==> config.mk <==
export PLATFORM = asap7
export DESIGN_NAME = stopwatch_ctrl
export DESIGN_NICKNAME = d
export VERILOG_FILES = /design/src/rtl/stopwatch_ctrl_pkg.sv /design/src/rtl/btn_debounce.sv /design/src/rtl/stopwatch_ctrl.sv
export SDC_FILE = /design/constraint.sdc
export NUM_CORES = 1
export LEC_CHECK = 0
export BUFFER_PORTS_ARGS = -buffer_cell BUFx2_ASAP7_75t_R
export CORE_ASPECT_RATIO = 0.5
export CORE_MARGIN = 1
export CORE_UTILIZATION = 42
export CORNER = BC
export CTS_CLUSTER_SIZE = 14
export DETAILED_ROUTE_END_ITERATION = 8
export PLACE_DENSITY = 0.7
export SKIP_LAST_GASP = 1
export SYNTH_ARGS = -nofsm -noshare
export SYNTH_HDL_FRONTEND = slang
export SYNTH_SLANG_ARGS = --single-unit
==> constraint.sdc <==
# times in ps, capacitances in fF
create_clock -name clk -period 200 [get_ports clk]
set_clock_uncertainty 10 [all_clocks]
set_input_delay 30 -clock clk [delete_from_list [all_inputs] [get_ports clk]]
set_output_delay 30 -clock clk [all_outputs]
set_load 5 [all_outputs]
==> src/rtl/stopwatch_ctrl_pkg.sv <==
// -----------------------------------------------------------------------------
// stopwatch_ctrl_pkg
//   Shared definitions for the stopwatch control stage: mode encodings used on
//   the mode output and inside the FSM, and the default debounce and prescaler
//   settings.
// -----------------------------------------------------------------------------
package stopwatch_ctrl_pkg;

  // Mode encoding as seen on the mode output. 2'b11 is never produced.
  typedef enum logic [1:0] {
    MODE_IDLE   = 2'b00,
    MODE_RUN    = 2'b01,
    MODE_PAUSED = 2'b10
  } mode_e;

  localparam int DEF_DEB_CYCLES = 4;   // stable cycles before a level is accepted
  localparam int DEF_TICK_DIV   = 10;  // clk cycles per count tick while running

endpackage : stopwatch_ctrl_pkg

==> src/rtl/btn_debounce.sv <==
// -----------------------------------------------------------------------------
// btn_debounce
//   Two-flop synchroniser, debounce counter and press-edge detector for one
//   raw push button.
//
//   Ports
//     clk      in  system clock
//     reset    in  synchronous, active-high reset
//     i_btn    in  raw asynchronous button level (active-high)
//     o_press  out one-cycle pulse when a debounced 0->1 transition is accepted
//
//   The accepted level only flips after the synchronised level has differed
//   from it for DEB_CYCLES consecutive cycles. Releases are tracked but never
//   produce a pulse. The pulse is registered, so it appears one cycle after
//   the accepted level rises.
// -----------------------------------------------------------------------------
module btn_debounce #(
  parameter int DEB_CYCLES = 4,
  parameter int DEB_W      = 16
) (
  input  logic clk,
  input  logic reset,
  input  logic i_btn,
  output logic o_press
);

  localparam logic [DEB_W-1:0] DEB_LAST = DEB_W'(DEB_CYCLES - 1);

  logic             r_sync1;
  logic             r_sync2;
  logic             r_level;    // accepted (debounced) level
  logic             r_level_d;  // accepted level one cycle ago
  logic             r_press;
  logic [DEB_W-1:0] r_cnt;

  // NOTE: every flop here, synchroniser included, is cleared by reset so a
  // button held across reset starts from a known "released" state.
  always_ff @(posedge clk) begin
    if (reset) begin
      r_sync1   <= 1'b0;
      r_sync2   <= 1'b0;
      r_level   <= 1'b0;
      r_level_d <= 1'b0;
      r_press   <= 1'b0;
      r_cnt     <= '0;
    end else begin
      // NOTE: non-blocking assignments make r_sync2 take the old r_sync1,
      // giving a true two-stage chain regardless of statement order.
      r_sync1 <= i_btn;
      r_sync2 <= r_sync1;

      if (r_sync2 == r_level) begin
        r_cnt <= '0;
      end else if (r_cnt == DEB_LAST) begin
        r_level <= r_sync2;
        r_cnt   <= '0;
      end else begin
        r_cnt <= r_cnt + DEB_W'(1);
      end

      r_level_d <= r_level;
      r_press   <= r_level & ~r_level_d;
    end
  end

  assign o_press = r_press;

endmodule : btn_debounce

==> src/rtl/stopwatch_ctrl.sv <==
// -----------------------------------------------------------------------------
// stopwatch_ctrl
//   Upstream control stage of the stopwatch counter chain: debounces the raw
//   buttons, runs the IDLE/RUN/PAUSED mode FSM and produces the prescaled
//   count-enable tick for the least-significant digit counter.
//
//   Ports
//     clk        in   system clock
//     reset      in   synchronous, active-high reset
//     btn_start  in   raw start/resume button
//     btn_stop   in   raw stop button
//     btn_clear  in   raw clear button
//     btn_lap    in   raw lap button            (STOPWATCH_LAP_EN only)
//     lap_hold   out  display-freeze level      (STOPWATCH_LAP_EN only)
//     run        out  1 only in RUN
//     stop_o     out  1 only in PAUSED
//     clear_o    out  one-cycle pulse returning the counters to zero
//     tick       out  one-cycle count enable, only while running
//     mode       out  00 IDLE, 01 RUN, 10 PAUSED
//
//   Build option: define STOPWATCH_LAP_EN to add the lap button and lap_hold.
//   Press priority within one cycle is clear > stop > start.
// -----------------------------------------------------------------------------
module stopwatch_ctrl
  import stopwatch_ctrl_pkg::*;
#(
  parameter int DEB_CYCLES = DEF_DEB_CYCLES,
  parameter int TICK_DIV   = DEF_TICK_DIV,
  parameter int DEB_W      = 16,
  parameter int DIV_W      = 24
) (
  input  logic       clk,
  input  logic       reset,
  input  logic       btn_start,
  input  logic       btn_stop,
  input  logic       btn_clear,
`ifdef STOPWATCH_LAP_EN
  input  logic       btn_lap,
  output logic       lap_hold,
`endif
  output logic       run,
  output logic       stop_o,
  output logic       clear_o,
  output logic       tick,
  output logic [1:0] mode
);

  // Parameter range checks, resolved at elaboration.
  if (DEB_CYCLES < 1) begin : g_bad_deb_cycles
    $error("stopwatch_ctrl: DEB_CYCLES must be >= 1");
  end
  if (TICK_DIV < 2) begin : g_bad_tick_div
    $error("stopwatch_ctrl: TICK_DIV must be >= 2");
  end
  if (64'(DEB_CYCLES) >= (64'd1 << DEB_W)) begin : g_bad_deb_w
    $error("stopwatch_ctrl: DEB_W too narrow for DEB_CYCLES");
  end
  if (64'(TICK_DIV - 1) >= (64'd1 << DIV_W)) begin : g_bad_div_w
    $error("stopwatch_ctrl: DIV_W too narrow for TICK_DIV-1");
  end

  localparam logic [DIV_W-1:0] DIV_LAST = DIV_W'(TICK_DIV - 1);

  logic             w_start_press;
  logic             w_stop_press;
  logic             w_clear_press;
  mode_e            r_state;
  mode_e            w_next;
  logic             w_clear_evt;
  logic             r_run;
  logic             r_stop;
  logic             r_clear;
  logic             r_tick;
  logic [DIV_W-1:0] r_div;
  logic             w_advance;

  btn_debounce #(.DEB_CYCLES(DEB_CYCLES), .DEB_W(DEB_W)) u_start (
    .clk(clk), .reset(reset), .i_btn(btn_start), .o_press(w_start_press)
  );
  btn_debounce #(.DEB_CYCLES(DEB_CYCLES), .DEB_W(DEB_W)) u_stop (
    .clk(clk), .reset(reset), .i_btn(btn_stop), .o_press(w_stop_press)
  );
  btn_debounce #(.DEB_CYCLES(DEB_CYCLES), .DEB_W(DEB_W)) u_clear (
    .clk(clk), .reset(reset), .i_btn(btn_clear), .o_press(w_clear_press)
  );

  // Next-state logic. Stop is only meaningful in RUN, clear only outside RUN,
  // so checking clear before start gives the required clear > stop > start.
  // NOTE: both outputs get a default before the case so every path assigns
  // them and no latch is inferred.
  always_comb begin
    w_next      = r_state;
    w_clear_evt = 1'b0;
    case (r_state)
      MODE_IDLE: begin
        if (w_clear_press) begin
          w_clear_evt = 1'b1;
        end else if (w_start_press) begin
          w_next = MODE_RUN;
        end
      end
      MODE_RUN: begin
        if (w_stop_press) begin
          w_next = MODE_PAUSED;
        end
      end
      MODE_PAUSED: begin
        if (w_clear_press) begin
          w_next      = MODE_IDLE;
          w_clear_evt = 1'b1;
        end else if (w_start_press) begin
          w_next = MODE_RUN;
        end
      end
      default: w_next = MODE_IDLE;
    endcase
  end

  // The prescaler only advances on cycles that stay in RUN. Gating on both
  // the current and next state keeps tick from ever coinciding with run=0:
  // the edge that leaves RUN does not count, and neither does the edge that
  // enters it.
  assign w_advance = (r_state == MODE_RUN) && (w_next == MODE_RUN);

  always_ff @(posedge clk) begin
    if (reset) begin
      r_state <= MODE_IDLE;
      r_run   <= 1'b0;
      r_stop  <= 1'b0;
      r_clear <= 1'b0;
    end else begin
      r_state <= w_next;
      r_run   <= (w_next == MODE_RUN);
      r_stop  <= (w_next == MODE_PAUSED);
      r_clear <= w_clear_evt;
    end
  end

  // Partial count is held across PAUSED so a resume neither loses nor
  // duplicates a tick; IDLE (which includes every clear) zeroes it.
  always_ff @(posedge clk) begin
    if (reset) begin
      r_div  <= '0;
      r_tick <= 1'b0;
    end else if (w_next == MODE_IDLE) begin
      r_div  <= '0;
      r_tick <= 1'b0;
    end else if (w_advance) begin
      if (r_div == DIV_LAST) begin
        r_div  <= '0;
        r_tick <= 1'b1;
      end else begin
        r_div  <= r_div + DIV_W'(1);
        r_tick <= 1'b0;
      end
    end else begin
      r_tick <= 1'b0;
    end
  end

`ifdef STOPWATCH_LAP_EN
  logic w_lap_press;
  logic r_lap_hold;

  btn_debounce #(.DEB_CYCLES(DEB_CYCLES), .DEB_W(DEB_W)) u_lap (
    .clk(clk), .reset(reset), .i_btn(btn_lap), .o_press(w_lap_press)
  );

  // Lap only toggles while running; any return to IDLE drops the freeze.
  always_ff @(posedge clk) begin
    if (reset) begin
      r_lap_hold <= 1'b0;
    end else if (w_next == MODE_IDLE) begin
      r_lap_hold <= 1'b0;
    end else if ((r_state == MODE_RUN) && w_lap_press) begin
      r_lap_hold <= ~r_lap_hold;
    end
  end

  assign lap_hold = r_lap_hold;
`endif

  assign run     = r_run;
  assign stop_o  = r_stop;
  assign clear_o = r_clear;
  assign tick    = r_tick;
  assign mode    = r_state;

endmodule : stopwatch_ctrl

# [Word-level counts from Yosys, hierarchy flattened]
# Index checks and enable logic that the tools add are counted.
[word_totals] out_inout_bits=6 inputBits=5 elab_cells=71 reg_bits=93
[op_classes] n_reduce_logical=13 muxes=8 eq_ne=11 bitwise_logic=11 addsub=4
[op_table] op="$add 16x1->16 const B" count=3
[op_table] op="$eq 16x2->1 const B" count=3
[op_table] op="$add 24x1->24 const B" count=1
[op_table] op="$eq 24x4->1 const B" count=1
[op_table] op="$mux 24" count=1
[op_table] op="$reduce_or 3->1" count=4
[op_table] op="$mux 2" count=4
[op_table] op="$not 1->1" count=8
[op_table] op="$pmux 2 s3" count=1
[op_table] op="$reduce_and 2->1" count=3
[op_table] op="$reduce_or 2->1" count=3
[op_table] op="$eq 2x1->1 const B" count=2
[op_table] op="$eq 2x2->1 const B" count=2
[op_table] op="$logic_not 2->1" count=2
[op_table] op="$and 1x1->1" count=3
[op_table] op="$eq 1x1->1" count=3
[op_table] op="$mux 1" count=2
[op_table] op="$logic_and 1x1->1" count=1

# [Longest topological paths before layout]
# Gate-level depths: netlist (run 1).
[depth] word_depth=7 depth_mapped=7 depth_no_buf=5

# [Cells and area by module]
# From an unflattened synthesis (run 1), not the netlist that was laid out.
[hier_totals] cells_unflattened=407 area_unflattened_um2=58.393
[by_module_without_submodules] mod="btn_debounce" cells_per_inst=84 area_per_inst_um2=12.495 n_inst=3 seq_area_each_um2=6.124
[by_module_without_submodules] mod="stopwatch_ctrl" cells_per_inst=155 area_per_inst_um2=20.908 n_inst=1 seq_area_each_um2=8.165

# [Worst setup path before layout (run 1)]
# OpenSTA, ideal clock, no wires.
[synth_timing] path_type="reg2reg" start="register r_state[1] (netlist: mode[1])" end="register r_div[19]" arrival_ps=203.3 stages_incl_launch_ff=8 setup_time_ps=15.0 required_ps=175.0 slack_ps=-28.3 n_path_buf=2 synth_period_minus_slack_ps=228.3 cell_sequence="DFFHQNx1 -> INVx2 -> OR5x1 -> BUFx3 -> OR5x1 -> BUFx3 -> XOR2x2 -> AND2x2"
[synth_via] elab_chain_cells=5 word_cells_on_any_way=12 cone_classes="eq/ne: 3; mux: 5; reduce/logical: 4"
[synth_lines] item="start: declaration" line="stopwatch_ctrl.sv:67" rtl="mode_e r_state;"
[synth_lines] item="start signal: assignment" line="stopwatch_ctrl.sv:132" rtl="r_state <= w_next;"
[synth_lines] item="$mux 2" line="stopwatch_ctrl.sv:98, stopwatch_ctrl.sv:111"
[synth_lines] item="$mux 2 (on tied branches)" line="stopwatch_ctrl.sv:108, stopwatch_ctrl.sv:96"
[synth_lines] item="$pmux 2 s3" line="stopwatch_ctrl.sv:94" rtl="case (r_state)"
[synth_lines] item="$eq 2x1->1 or $logic_not 2->1 (tied branches)" line="stopwatch_ctrl.sv:123, stopwatch_ctrl.sv:145"
[synth_lines] item="$logic_and 1x1->1 or $reduce_or 2->1 (tied branches)"
[synth_lines] item="end signal: assignment" line="stopwatch_ctrl.sv:153" rtl="r_div <= r_div + DIV_W'(1);"
[synth_lines] item="end: declaration" line="stopwatch_ctrl.sv:74" rtl="logic [DIV_W-1:0] r_div;"
# Several ways; a longest one is shown, not always the timed one.
# A chain may end at the register's enable or synchronous reset.

# [Worst setup path after layout (run 1)]
[layout_timing] start="register r_div[2]" end="register r_div[18]"
[layout_via] elab_chain_cells=2 word_cells_on_any_way=3 cone_classes="add/sub: 1; eq/ne: 1; mux: 1"
[layout_lines] item="$add 24x1->24 or $eq 24x4->1 (tied branches)" line="stopwatch_ctrl.sv:153, stopwatch_ctrl.sv:149"
[layout_lines] item="$mux 24 *" line="stopwatch_ctrl.sv:149" rtl="if (r_div == DIV_LAST) begin"
# Mark *: on every way between the ends. The rest lies on a longest branch, timed or not.

==> impl_metrics.toml, run 1 <==
[critical_path]
cp-start-kind = "flip-flop"
rr_startpoint = "r_div[2]"
crit_required_ps = 231
worstSetupStartpoint = "r_div[2]"
arrival_ps = 239
r2r_end = "r_div[18]"
endpoint_kind = "flip-flop"
r2r_cells = 5
reg2reg_slack_ps = -8
cp_max_fo = 5
critical_path_class = "reg2reg"

[timing]
slew_violations = 0
max_freq_mhz = 4810
rsz0062_at_grt = "yes"
setup_violations = 11
slew_headroom_pct = 82.0
final_hold_viol_count = 0
fin_crit_sh_pct = 104
setup_slack_ps = -7.81
hold_ws_ps = 4.14
final.min_clock_period_ps = 208
max_slew.worst_pin.slew_ps = 57.7

[place]
place_inst = 527
hpwl_um = 616
portBuffers = 10
gp_congestion = 0.537
placed_cell_area_um2 = 64.5

[drt]
wirelength_um = 877
ant_nets = 0
first_pass_iters = 3
drc = 0
drt_iter0_markers = 78
routed_via_density = 6.75
num_vias = 3792
wl_per_cell_um = 1.56

[pwr]
p_per_area_nw_per_um2 = 18500
switchingPower_uw = 283
ir_worst_vdd_v = 0.00566
netSwitchingFraction_pct = 22.3
clockPowerShare_pct = 44.6
seq_power_share_pct = 53.8
pwr-share-comb_pct = 1.6
p_int_uw = 989
p_leak_uw = 0.0516

[layout]
final_nets = 502
fin_util_pct = 52.0
final_cells = 562
drive_gt1_share_pct = 42.6
syn2layout_area_growth_pct = 21.8
final_cell_area_um2 = 68.9
antenna_cells = 0
num-fill-cells = 651

[clock_tree]
cts_tree = "built"
cts_sinks = 91
ctsLongestPathBuffers = 2
cts_root_buf = "BUFx4"
numCtsBuffers = 9
clkSlewWorstSetupHoldPaths_ps = 24
htree_levels = 3
clk_latency_ps = 50

[floorplanning]
start_util_pct = 42.7
die_area_um2 = 188
io_pins = 11
num_rows = 30
fp.dieW_um = 18.4
core_um2 = 133
fp.dieH_um = 10.2

[global_route]
grt_pass1_wl_mm = 1.50
grt_overflow_total = 0
m2_usage_pct = 13.1
busiest_layer = "M2"
grt_pass1_vias = 3592
grt_use_m3_pct = 12.8
grt_max_degree = 23
use_m4_pct = 2.04
grtUsageTotal_pct = 6.07

[min_path]
min_to = "u_clear.r_sync1"
hold_depth = 4
min_from = "btn_clear"
hp-class = "in2reg"

[logic_synthesis]
synthCells = 400
syn_area_um2 = 56.6
syn_nets = 405
yosys_register_bits = 91
avgSynthCellArea_um2 = 0.141
synth_cell_types = 25
yosys_warnings = 1
synth_area_leader_cell = "DFFHQNx1"
synth_top_area_share_pct = 46.9
ys_top_cells_by_area = "DFFHQNx1 (47%), XOR2x2 (7.4%), AND3x1 (7.3%), NAND2x1 (6.2%), AND2x2 (5.1%)"
synth_sequential_area_ratio_pct = 46.9

[run_status]
violations = "setup timing"
status = "finished, violations left"

[flow_run]
drv_cap = 0
==> per-layer routing <==
metal	vias to the layer above	wire length [um]
M5	0	20
M3	113	451
M2	2061	364
M4	18	40
M1	1600	-
M6	0	0
M7	-	0
==> repair_timing <==
action | 4_1_cts | 5_1_grt
gates cloned | 1 | 1
setup endpoints to repair | 17 | 22
pin swaps | 11 | 9
hold buffers | 7 | 0
endpoints found under the hold margin | 10 | 0
gates resized for setup | 2 | 1
setup buffers | 4 | 6
==> logic make-up (layout without fill, tap and decap cells) <==
family          Yosys count  in the layout  synth area share (%)
buf+inv                  29            130                  3.27
compound gates           25             25                  5.00
flops                    91             91                  46.9
xor+xnor                 27             27                  7.65
simple gates            228            229                  37.2
==> through the flow <==
stage | setup WS (ps) | TNS [ps] | power, uW
after CTS | -4.51 | -20.3 | 1280
after floorplan | -26.8 | -340 | 726
after global placement | -18.8 | -158 | 731
after detailed placement | -22.0 | -195 | 731
after global routing | -10.3 | -76.9 | 1300
final | -7.81 | -42.3 | 1270
==> power by group through the flow <==
stage	clock [uW]	combinational [uW]	sequential, uW
finish	567	21.0	684
floorplan	0	12.1	713
global placement	0	17.9	713
detailed placement	0	18.1	713
CTS	570	21.0	684
global route	590	22.2	685
==> Yosys cell counts <==
| cell | number |
|---|---|
| DFFHQNx1 | 91 |
| AND3x1 | 47 |
| NAND2x1 | 40 |
| AND2x2 | 33 |
| OR3x1 | 26 |
| XOR2x2 | 26 |
| OR4x1 | 19 |
| OR2x2 | 16 |
| AND4x1 | 15 |
| OAI21x1 | 13 |
| OR5x1 | 13 |
| BUFx2 | 12 |
| INVx1 | 11 |
| NOR2x1 | 10 |
| OA211x2 | 6 |
| AND5x1 | 5 |
| BUFx3 | 5 |
| AND3x2 | 2 |
| AO21x1 | 2 |
| AOI21x1 | 2 |
| OA21x2 | 2 |
| INVx2 | 1 |
| OR2x4 | 1 |
| OR3x2 | 1 |
| XNOR2x2 | 1 |
==> cell usage in the layout (no fill, tap or decap), types with 10 or more instances in the layout <==
master,netlist,routed
AND2x2,33,33
AND3x1,47,46
AND4x1,15,15
BUFx2,12,18
BUFx3,5,81
DFFHQNx1,91,88
INVx1,11,11
NAND2x1,40,40
NOR2x1,10,10
OAI21x1,13,13
OR2x2,16,16
OR3x1,26,25
OR4x1,19,18
OR5x1,13,13
XOR2x2,26,26
==> area by class of cell <==
class	instances	area, um^2	area share [%]
flip-flops and latches	91	26.6	38.5
multi-input cells	281	28.4	41.1
clock inverters	4	0.860	1.25
clock buffers	12	2.03	2.94
repair buffers	102	8.84	12.8
inverters	12	0.539	0.782
well taps	60	1.75	2.54
==> critical path, cell delays in order (launching register included) <==
cell      delay (ps)
DFFHQNx1          47
OR4x1             34
OR4x2             37
OR5x1             31
XOR2x2            24
AND2x2            14
==> state kept, by name, indices dropped and copies added, names as in the netlist, 2 cells and up <==
name           cells
u_start.r_cnt     16
mode               2
u_clear.r_cnt     16
u_stop.r_cnt      16
r_div             24
==> worst max path at each step <==
stage                     end  slack [ps]  cells after the start
finish              r_div[18]          -8                      5
CTS                 r_div[18]          -5                      5
global placement    r_div[18]         -19                      5
detailed placement  r_div[18]         -22                      5
floorplan           r_div[19]         -27                      7
global route        r_div[18]         -10                      5
Power figures use the tool's default switching activity.
==> inputs of run 2 (changes only) <==
--- a/config.mk
+++ b/config.mk
@@ -6,13 +6,15 @@
 export NUM_CORES = 1
 export LEC_CHECK = 0
 export BUFFER_PORTS_ARGS = -buffer_cell BUFx2_ASAP7_75t_R
+export CELL_PAD_IN_SITES_DETAIL_PLACEMENT = 1
+export CELL_PAD_IN_SITES_GLOBAL_PLACEMENT = 1
 export CORE_ASPECT_RATIO = 0.5
 export CORE_MARGIN = 1
 export CORE_UTILIZATION = 42
 export CORNER = BC
 export CTS_CLUSTER_SIZE = 14
 export DETAILED_ROUTE_END_ITERATION = 8
-export PLACE_DENSITY = 0.7
+export PLACE_DENSITY = 0.8
 export SKIP_LAST_GASP = 1
 export SYNTH_ARGS = -nofsm -noshare
 export SYNTH_HDL_FRONTEND = slang
==> impl_metrics.toml, run 2 (same netlist as run 1, synthesis figures left out) <==
[critical_path]
arrival_ps = 241
endpoint_kind = "flip-flop"
rr_startpoint = "r_div[2]"
critical_path_class = "reg2reg"
reg2reg_slack_ps = -10
r2r_cells = 5
crit_required_ps = 231
r2r_end = "r_div[20]"
cp-start-kind = "flip-flop"
worstSetupStartpoint = "r_div[2]"
critical_path.endpoint = "r_div[20]"
cp_max_fo = 5

[timing]
max_slew.worst_pin.slew_ps = 36.5
slew_violations = 0
hold_ws_ps = 4.90
rsz0062_at_grt = "yes"
fin_crit_sh_pct = 105
max_freq_mhz = 4770
slew_headroom_pct = 88.6
setup_slack_ps = -9.62
final_hold_viol_count = 0
setup_violations = 10
final.min_clock_period_ps = 210

[layout]
num-fill-cells = 865
final_common_cell = "DFFHQNx1"
layout.cells.most_common_list = "DFFHQNx1 (88), BUFx3 (80), AND3x1 (47)"
drive_gt1_share_pct = 42.5
antenna_cells = 0
syn2layout_area_growth_pct = 20.2
regArea_um2 = 26.6
largest_reg_flops = 24
final_nets = 501
top_register = "r_div"
multi_input_area_um2 = 28.3
final_cells = 561
fin_util_pct = 51.3

[clock_tree]
cts_sinks = 91
cts_tree = "built"
clkSlewWorstSetupHoldPaths_ps = 22
htree_levels = 3
clk_latency_ps = 50
cts_root_buf = "BUFx4"
numCtsBuffers = 9
ctsLongestPathBuffers = 2

[drt]
ant_nets = 0
wirelength_um = 954
drt_iter0_markers = 75
num_vias = 3793
drc = 0
routed_via_density = 6.76
wl_per_cell_um = 1.70
first_pass_iters = 3

[global_route]
grt_pass1_wl_mm = 1.63
grt_max_degree = 23
grt_pass1_vias = 3831
grt_overflow_total = 0
grtUsageTotal_pct = 6.60

[pwr]
ir_worst_vdd_v = 0.00488
p_per_area_nw_per_um2 = 16300
p_leak_uw = 0.0508

[flow_run]
drv_cap = 0

[place]
gp_congestion = 0.542
hpwl_um = 681
place_inst = 528
portBuffers = 10
place_ws_ps = -20.8

[run_status]
status = "finished, violations left"
violations = "setup timing"

[floorplanning]
fp.dieW_um = 18.4
fp.dieH_um = 10.2
core_um2 = 133
io_pins = 11
start_util_pct = 42.7
num_rows = 30
die_area_um2 = 188

[min_path]
hp-class = "in2reg"
## run 2: changes by cell type in the layout (fill, tap and decap cells not counted), sizes merged
cell | previous run | this run
BUF | 114 | 111
INV | 14 | 17
CKINVDC | 2 | 1
## run 2: cell type report
type | instances | share of cell area [%]
flip-flops and latches | 91 | 39.1
clock buffers | 10 | 1.46
multi-input cells | 281 | 41.7
well taps | 60 | 2.57
inverters | 12 | 0.815
clock inverters | 6 | 1.20
repair buffers | 101 | 13.2
## run 2: critical path: stages, from the launching register on
cell and delay (ps):
DFFHQNx1 46, OR4x1 37, OR4x2 38, OR5x1 32, XOR2x2 24, AND2x2 14
## run 2: worst min path at each step
| stage | startpoint | to | cells past startpoint |
|---|---|---|---|
| after floorplan | btn_clear | u_clear.r_sync1 | 1 |
| after global placement | u_start.r_sync1 | u_start.r_sync2 | 1 |
| after detailed placement | u_start.r_sync1 | u_start.r_sync2 | 1 |
| after CTS | btn_clear | u_clear.r_sync1 | 4 |
| after global routing | btn_stop | u_stop.r_sync1 | 4 |
| final | btn_stop | u_stop.r_sync1 | 4 |
## run 2: where the power goes
part,internal [uW],switching [uW],leakage (uW)
clock,139,263,0.00120
sequential,683,1.58,0.0151
combinational,11.5,10.5,0.0344
## run 2: layer usage
metal	share of wire (%)	wire length (um)	GRT usage, %
M3	52	499	14.3
M4	3.9	37	1.87
M2	41	395	13.9
M6	0	0	0
M7	0	0	0
M5	2.2	21	1.85
## run 2: per-stage QoR
stage | setup TNS [ps] | power [uW] | cell area [um^2]
final | -51.9 | 1110 | 68.0
after global placement | -173 | 731 | 64.7
after global routing | -86.2 | 1130 | 68.0
after CTS | -38.3 | 1110 | 67.6
after floorplan | -340 | 726 | 56.7
after detailed placement | -197 | 732 | 64.7
## run 2: what timing repair did
item | in CTS | in global routing
setup endpoints to repair | 18 | 17
hold buffers | 7 | 0
gates cloned | 1 | 0
setup buffers | 5 | 4
gates resized for setup | 2 | 3
pin swaps | 10 | 12
endpoints found under the hold margin | 10 | 0
==> inputs of run 3 (changes only) <==
--- a/config.mk
+++ b/config.mk
@@ -5,6 +5,7 @@
 export SDC_FILE = /design/constraint.sdc
 export NUM_CORES = 1
 export LEC_CHECK = 0
+export ABC_AREA = 1
 export BUFFER_PORTS_ARGS = -buffer_cell BUFx2_ASAP7_75t_R
 export CELL_PAD_IN_SITES_DETAIL_PLACEMENT = 1
 export CELL_PAD_IN_SITES_GLOBAL_PLACEMENT = 1
@@ -14,7 +15,7 @@
 export CORNER = BC
 export CTS_CLUSTER_SIZE = 14
 export DETAILED_ROUTE_END_ITERATION = 8
-export PLACE_DENSITY = 0.8
+export PLACE_DENSITY = 0.81
 export SKIP_LAST_GASP = 1
 export SYNTH_ARGS = -nofsm -noshare
 export SYNTH_HDL_FRONTEND = slang
==> impl_metrics.toml, run 3 <==
[run_status]
status = "finished, final reports clean"

[critical_path]
crit_buf_inv = 2
critPathTopFamily = "simple AND/OR/NAND/NOR gates"
crit_chain = "INVx3 -> NOR2x2 -> NAND2x2 -> NAND2x1 -> NAND2x1 -> NAND2x2 -> BUFx3 -> OAI21x1 -> AOI21x1"
endpoint_kind = "flip-flop"
crit_required_ps = 229
reg2reg_slack_ps = 9
rr_startpoint = "mode[1]"
critical_path_class = "reg2reg"
cp_slowest_cell = "DFFHQNx1"
cpPeakStageDelay_ps = 47
cp_max_fo = 6
cp-start-kind = "flip-flop"
arrival_ps = 220
worstSetupStartpoint = "mode[1]"

[logic_synthesis]
ys_top_cells_by_area = "DFFHQNx1 (38%), NOR2x1 (11%), NAND2x1 (10%), AND3x1 (5.5%), OAI21x1 (4.5%)"
synth_top_area_share_pct = 37.9
synth_area_leader_cell = "DFFHQNx1"
yosysMostFrequentCell = "DFFHQNx1"
synthXorXnorAreaFrac_pct = 0.688
synthTopCellsByCount = "DFFHQNx1 (91), NOR2x1 (88), NAND2x1 (80), INVx1 (68), AND3x1 (44)"
synth_cell_types = 28
avgSynthCellArea_um2 = 0.123
yosys_warnings = 1
syn_area_um2 = 70.0
async_flop_share_pct = 0
yosys_register_bits = 91
synthAdderAreaFrac_pct = 0
synth-simple-area-share_pct = 41.0
syn_nets = 572
synthCells = 567
synth_flop_cell = "DFFHQNx1"
synth_compound_area_share_pct = 12.9
synth_comb_area_leader = "simple AND/OR/NAND/NOR gates"
synth_sequential_area_ratio_pct = 37.9

[layout]
multi_input_area_um2 = 38.2
largest_reg_flops = 24
final_common_cell = "DFFHQNx1"
final_nets = 617
top_register = "r_div"
layout.cells.most_common_list = "DFFHQNx1 (89), NOR2x1 (88), NAND2x1 (80)"
antenna_cells = 0
syn2layout_area_growth_pct = 9.90
drive_gt1_share_pct = 23.2
regArea_um2 = 26.6
final_cells = 683
num-fill-cells = 1085

[drt]
wl_m2_um = 504
wirelength_mm = 1.13
wl_per_cell_um = 1.66
drc = 0
m3_length_um = 577
first_pass_iters = 2
routed_via_density = 6.40
wl_m4_um = 36
num_vias = 4369
ant_nets = 0
drt_iter0_markers = 95

[global_route]
grtUsageTotal_pct = 6.63
grt_use_m3_pct = 14.3
grt_pass1_wl_mm = 1.99
grt_pass1_vias = 4481
grt_max_degree = 17
busiest_layer = "M2"
use_m4_pct = 1.84
grt_overflow_total = 0
m2_usage_pct = 14.6

[floorplanning]
core_um2 = 162
fp.dieH_um = 11.1
start_util_pct = 43.2
io_pins = 11
fp.dieW_um = 20.3
die_area_um2 = 225
num_rows = 33

[clock_tree]
ctsLongestPathBuffers = 2
cts_root_buf = "BUFx4"
numCtsBuffers = 9
clk_latency_ps = 51
htree_levels = 3
clkSlewWorstSetupHoldPaths_ps = 22
cts_tree = "built"
cts_sinks = 91

[timing]
final.min_clock_period_ps = 191
max_slew.worst_pin.slew_ps = 51.0
setup_violations = 0
hold_ws_ps = 6.36
slew_violations = 0
fin_crit_sh_pct = 95.4
slew_headroom_pct = 84.1
final_hold_viol_count = 0
max_freq_mhz = 5240

[pwr]
pwr-share-comb_pct = 1.9
netSwitchingFraction_pct = 22.1
p_int_uw = 985
seq_power_share_pct = 54.2
clockPowerShare_pct = 43.9
switchingPower_uw = 279
p_per_area_nw_per_um2 = 16400
ir_worst_vdd_v = 0.00405
p_leak_uw = 0.0476

[min_path]
min_from = "reset"
hp-class = "in2reg"

[place]
hpwl_um = 890
gp_congestion = 0.539
place_inst = 655
portBuffers = 10

[flow_run]
drv_cap = 0
[run 3: cell count changes in the layout (fill, tap and decap cells not counted), sizes merged, moves of 12 or more]
cell and change:
AOI21 +21, XOR2 -23, INV +64, OA21 +14, NOR2 +85, AO21 +12, OR3 -27, OR2 -16
OR4 -14, NAND2 +48, BUF -49, OAI21 +14
[run 3: timing repair]
action,in CTS,in global routing
hold buffers,10,0
setup buffers,0,2
endpoints found under the hold margin,7,0
setup endpoints to repair,0,12
resized for setup,0,2
[run 3: power by group through the flow]
stage / Clock, uW / Combinational [uW] / Sequential [uW]
floorplan: 0 / 17.6 / 713
global placement: 0 / 19.9 / 713
detailed placement: 0 / 20.1 / 713
CTS: 563 / 24.3 / 685
global route: 582 / 25.3 / 685
finish: 555 / 24.1 / 685
[run 3: tightest hold or removal path, cell delays in order]
cell,delay (ps)
BUFx2,10
BUFx2,16
INVx5,8
AND3x1,13
[run 3: path summary, 6_finish.rpt]
check	endpoint	depth (start not counted)
worst max-delay path	r_div[7]	9
worst min-delay path	clear_o	4
worst max register to register	r_div[7]	9
worst min register to register	u_clear.o_press	1
[run 3: cells by family (layout without fill, tap and decap cells)]
kind of cell / after synthesis / count (layout)
flip-flops: 91 / 91
AND/OR/NAND/NOR: 298 / 298
XOR/XNOR: 3 / 3
buffers and inverters: 93 / 143
AO/OA/AOI/OAI: 82 / 82
[run 3: final cells by class]
class | count | area share [%]
Multi-Input combinational cell | 383 | 49.7
Sequential cell | 91 | 34.5
Timing Repair Buffer | 50 | 5.46
Inverter | 77 | 4.66
Clock buffer | 12 | 2.64
Tap cell | 66 | 2.50
Clock inverter | 4 | 0.531
[run 3: per-stage QoR]
step	utilization, %	power, uW	setup TNS [ps]	cell area (um^2)	setup slack [ps]
floorplan	-	731	0	70.0	5.28
global placement	45.4	733	0	73.5	9.54
detailed placement	45.4	733	0	73.5	6.74
CTS	47.3	1270	0	76.7	4.09
global route	47.4	1290	-0.458	76.9	-0.458
finish	47.4	1260	0	76.9	9.13
[run 3: per-layer routing]
metal	share of wire, %	up-vias
M6	0	0
M5	1.2	0
M3	51	64
M4	3.2	17
M1	-	1894
M7	0	-
M2	45	2394
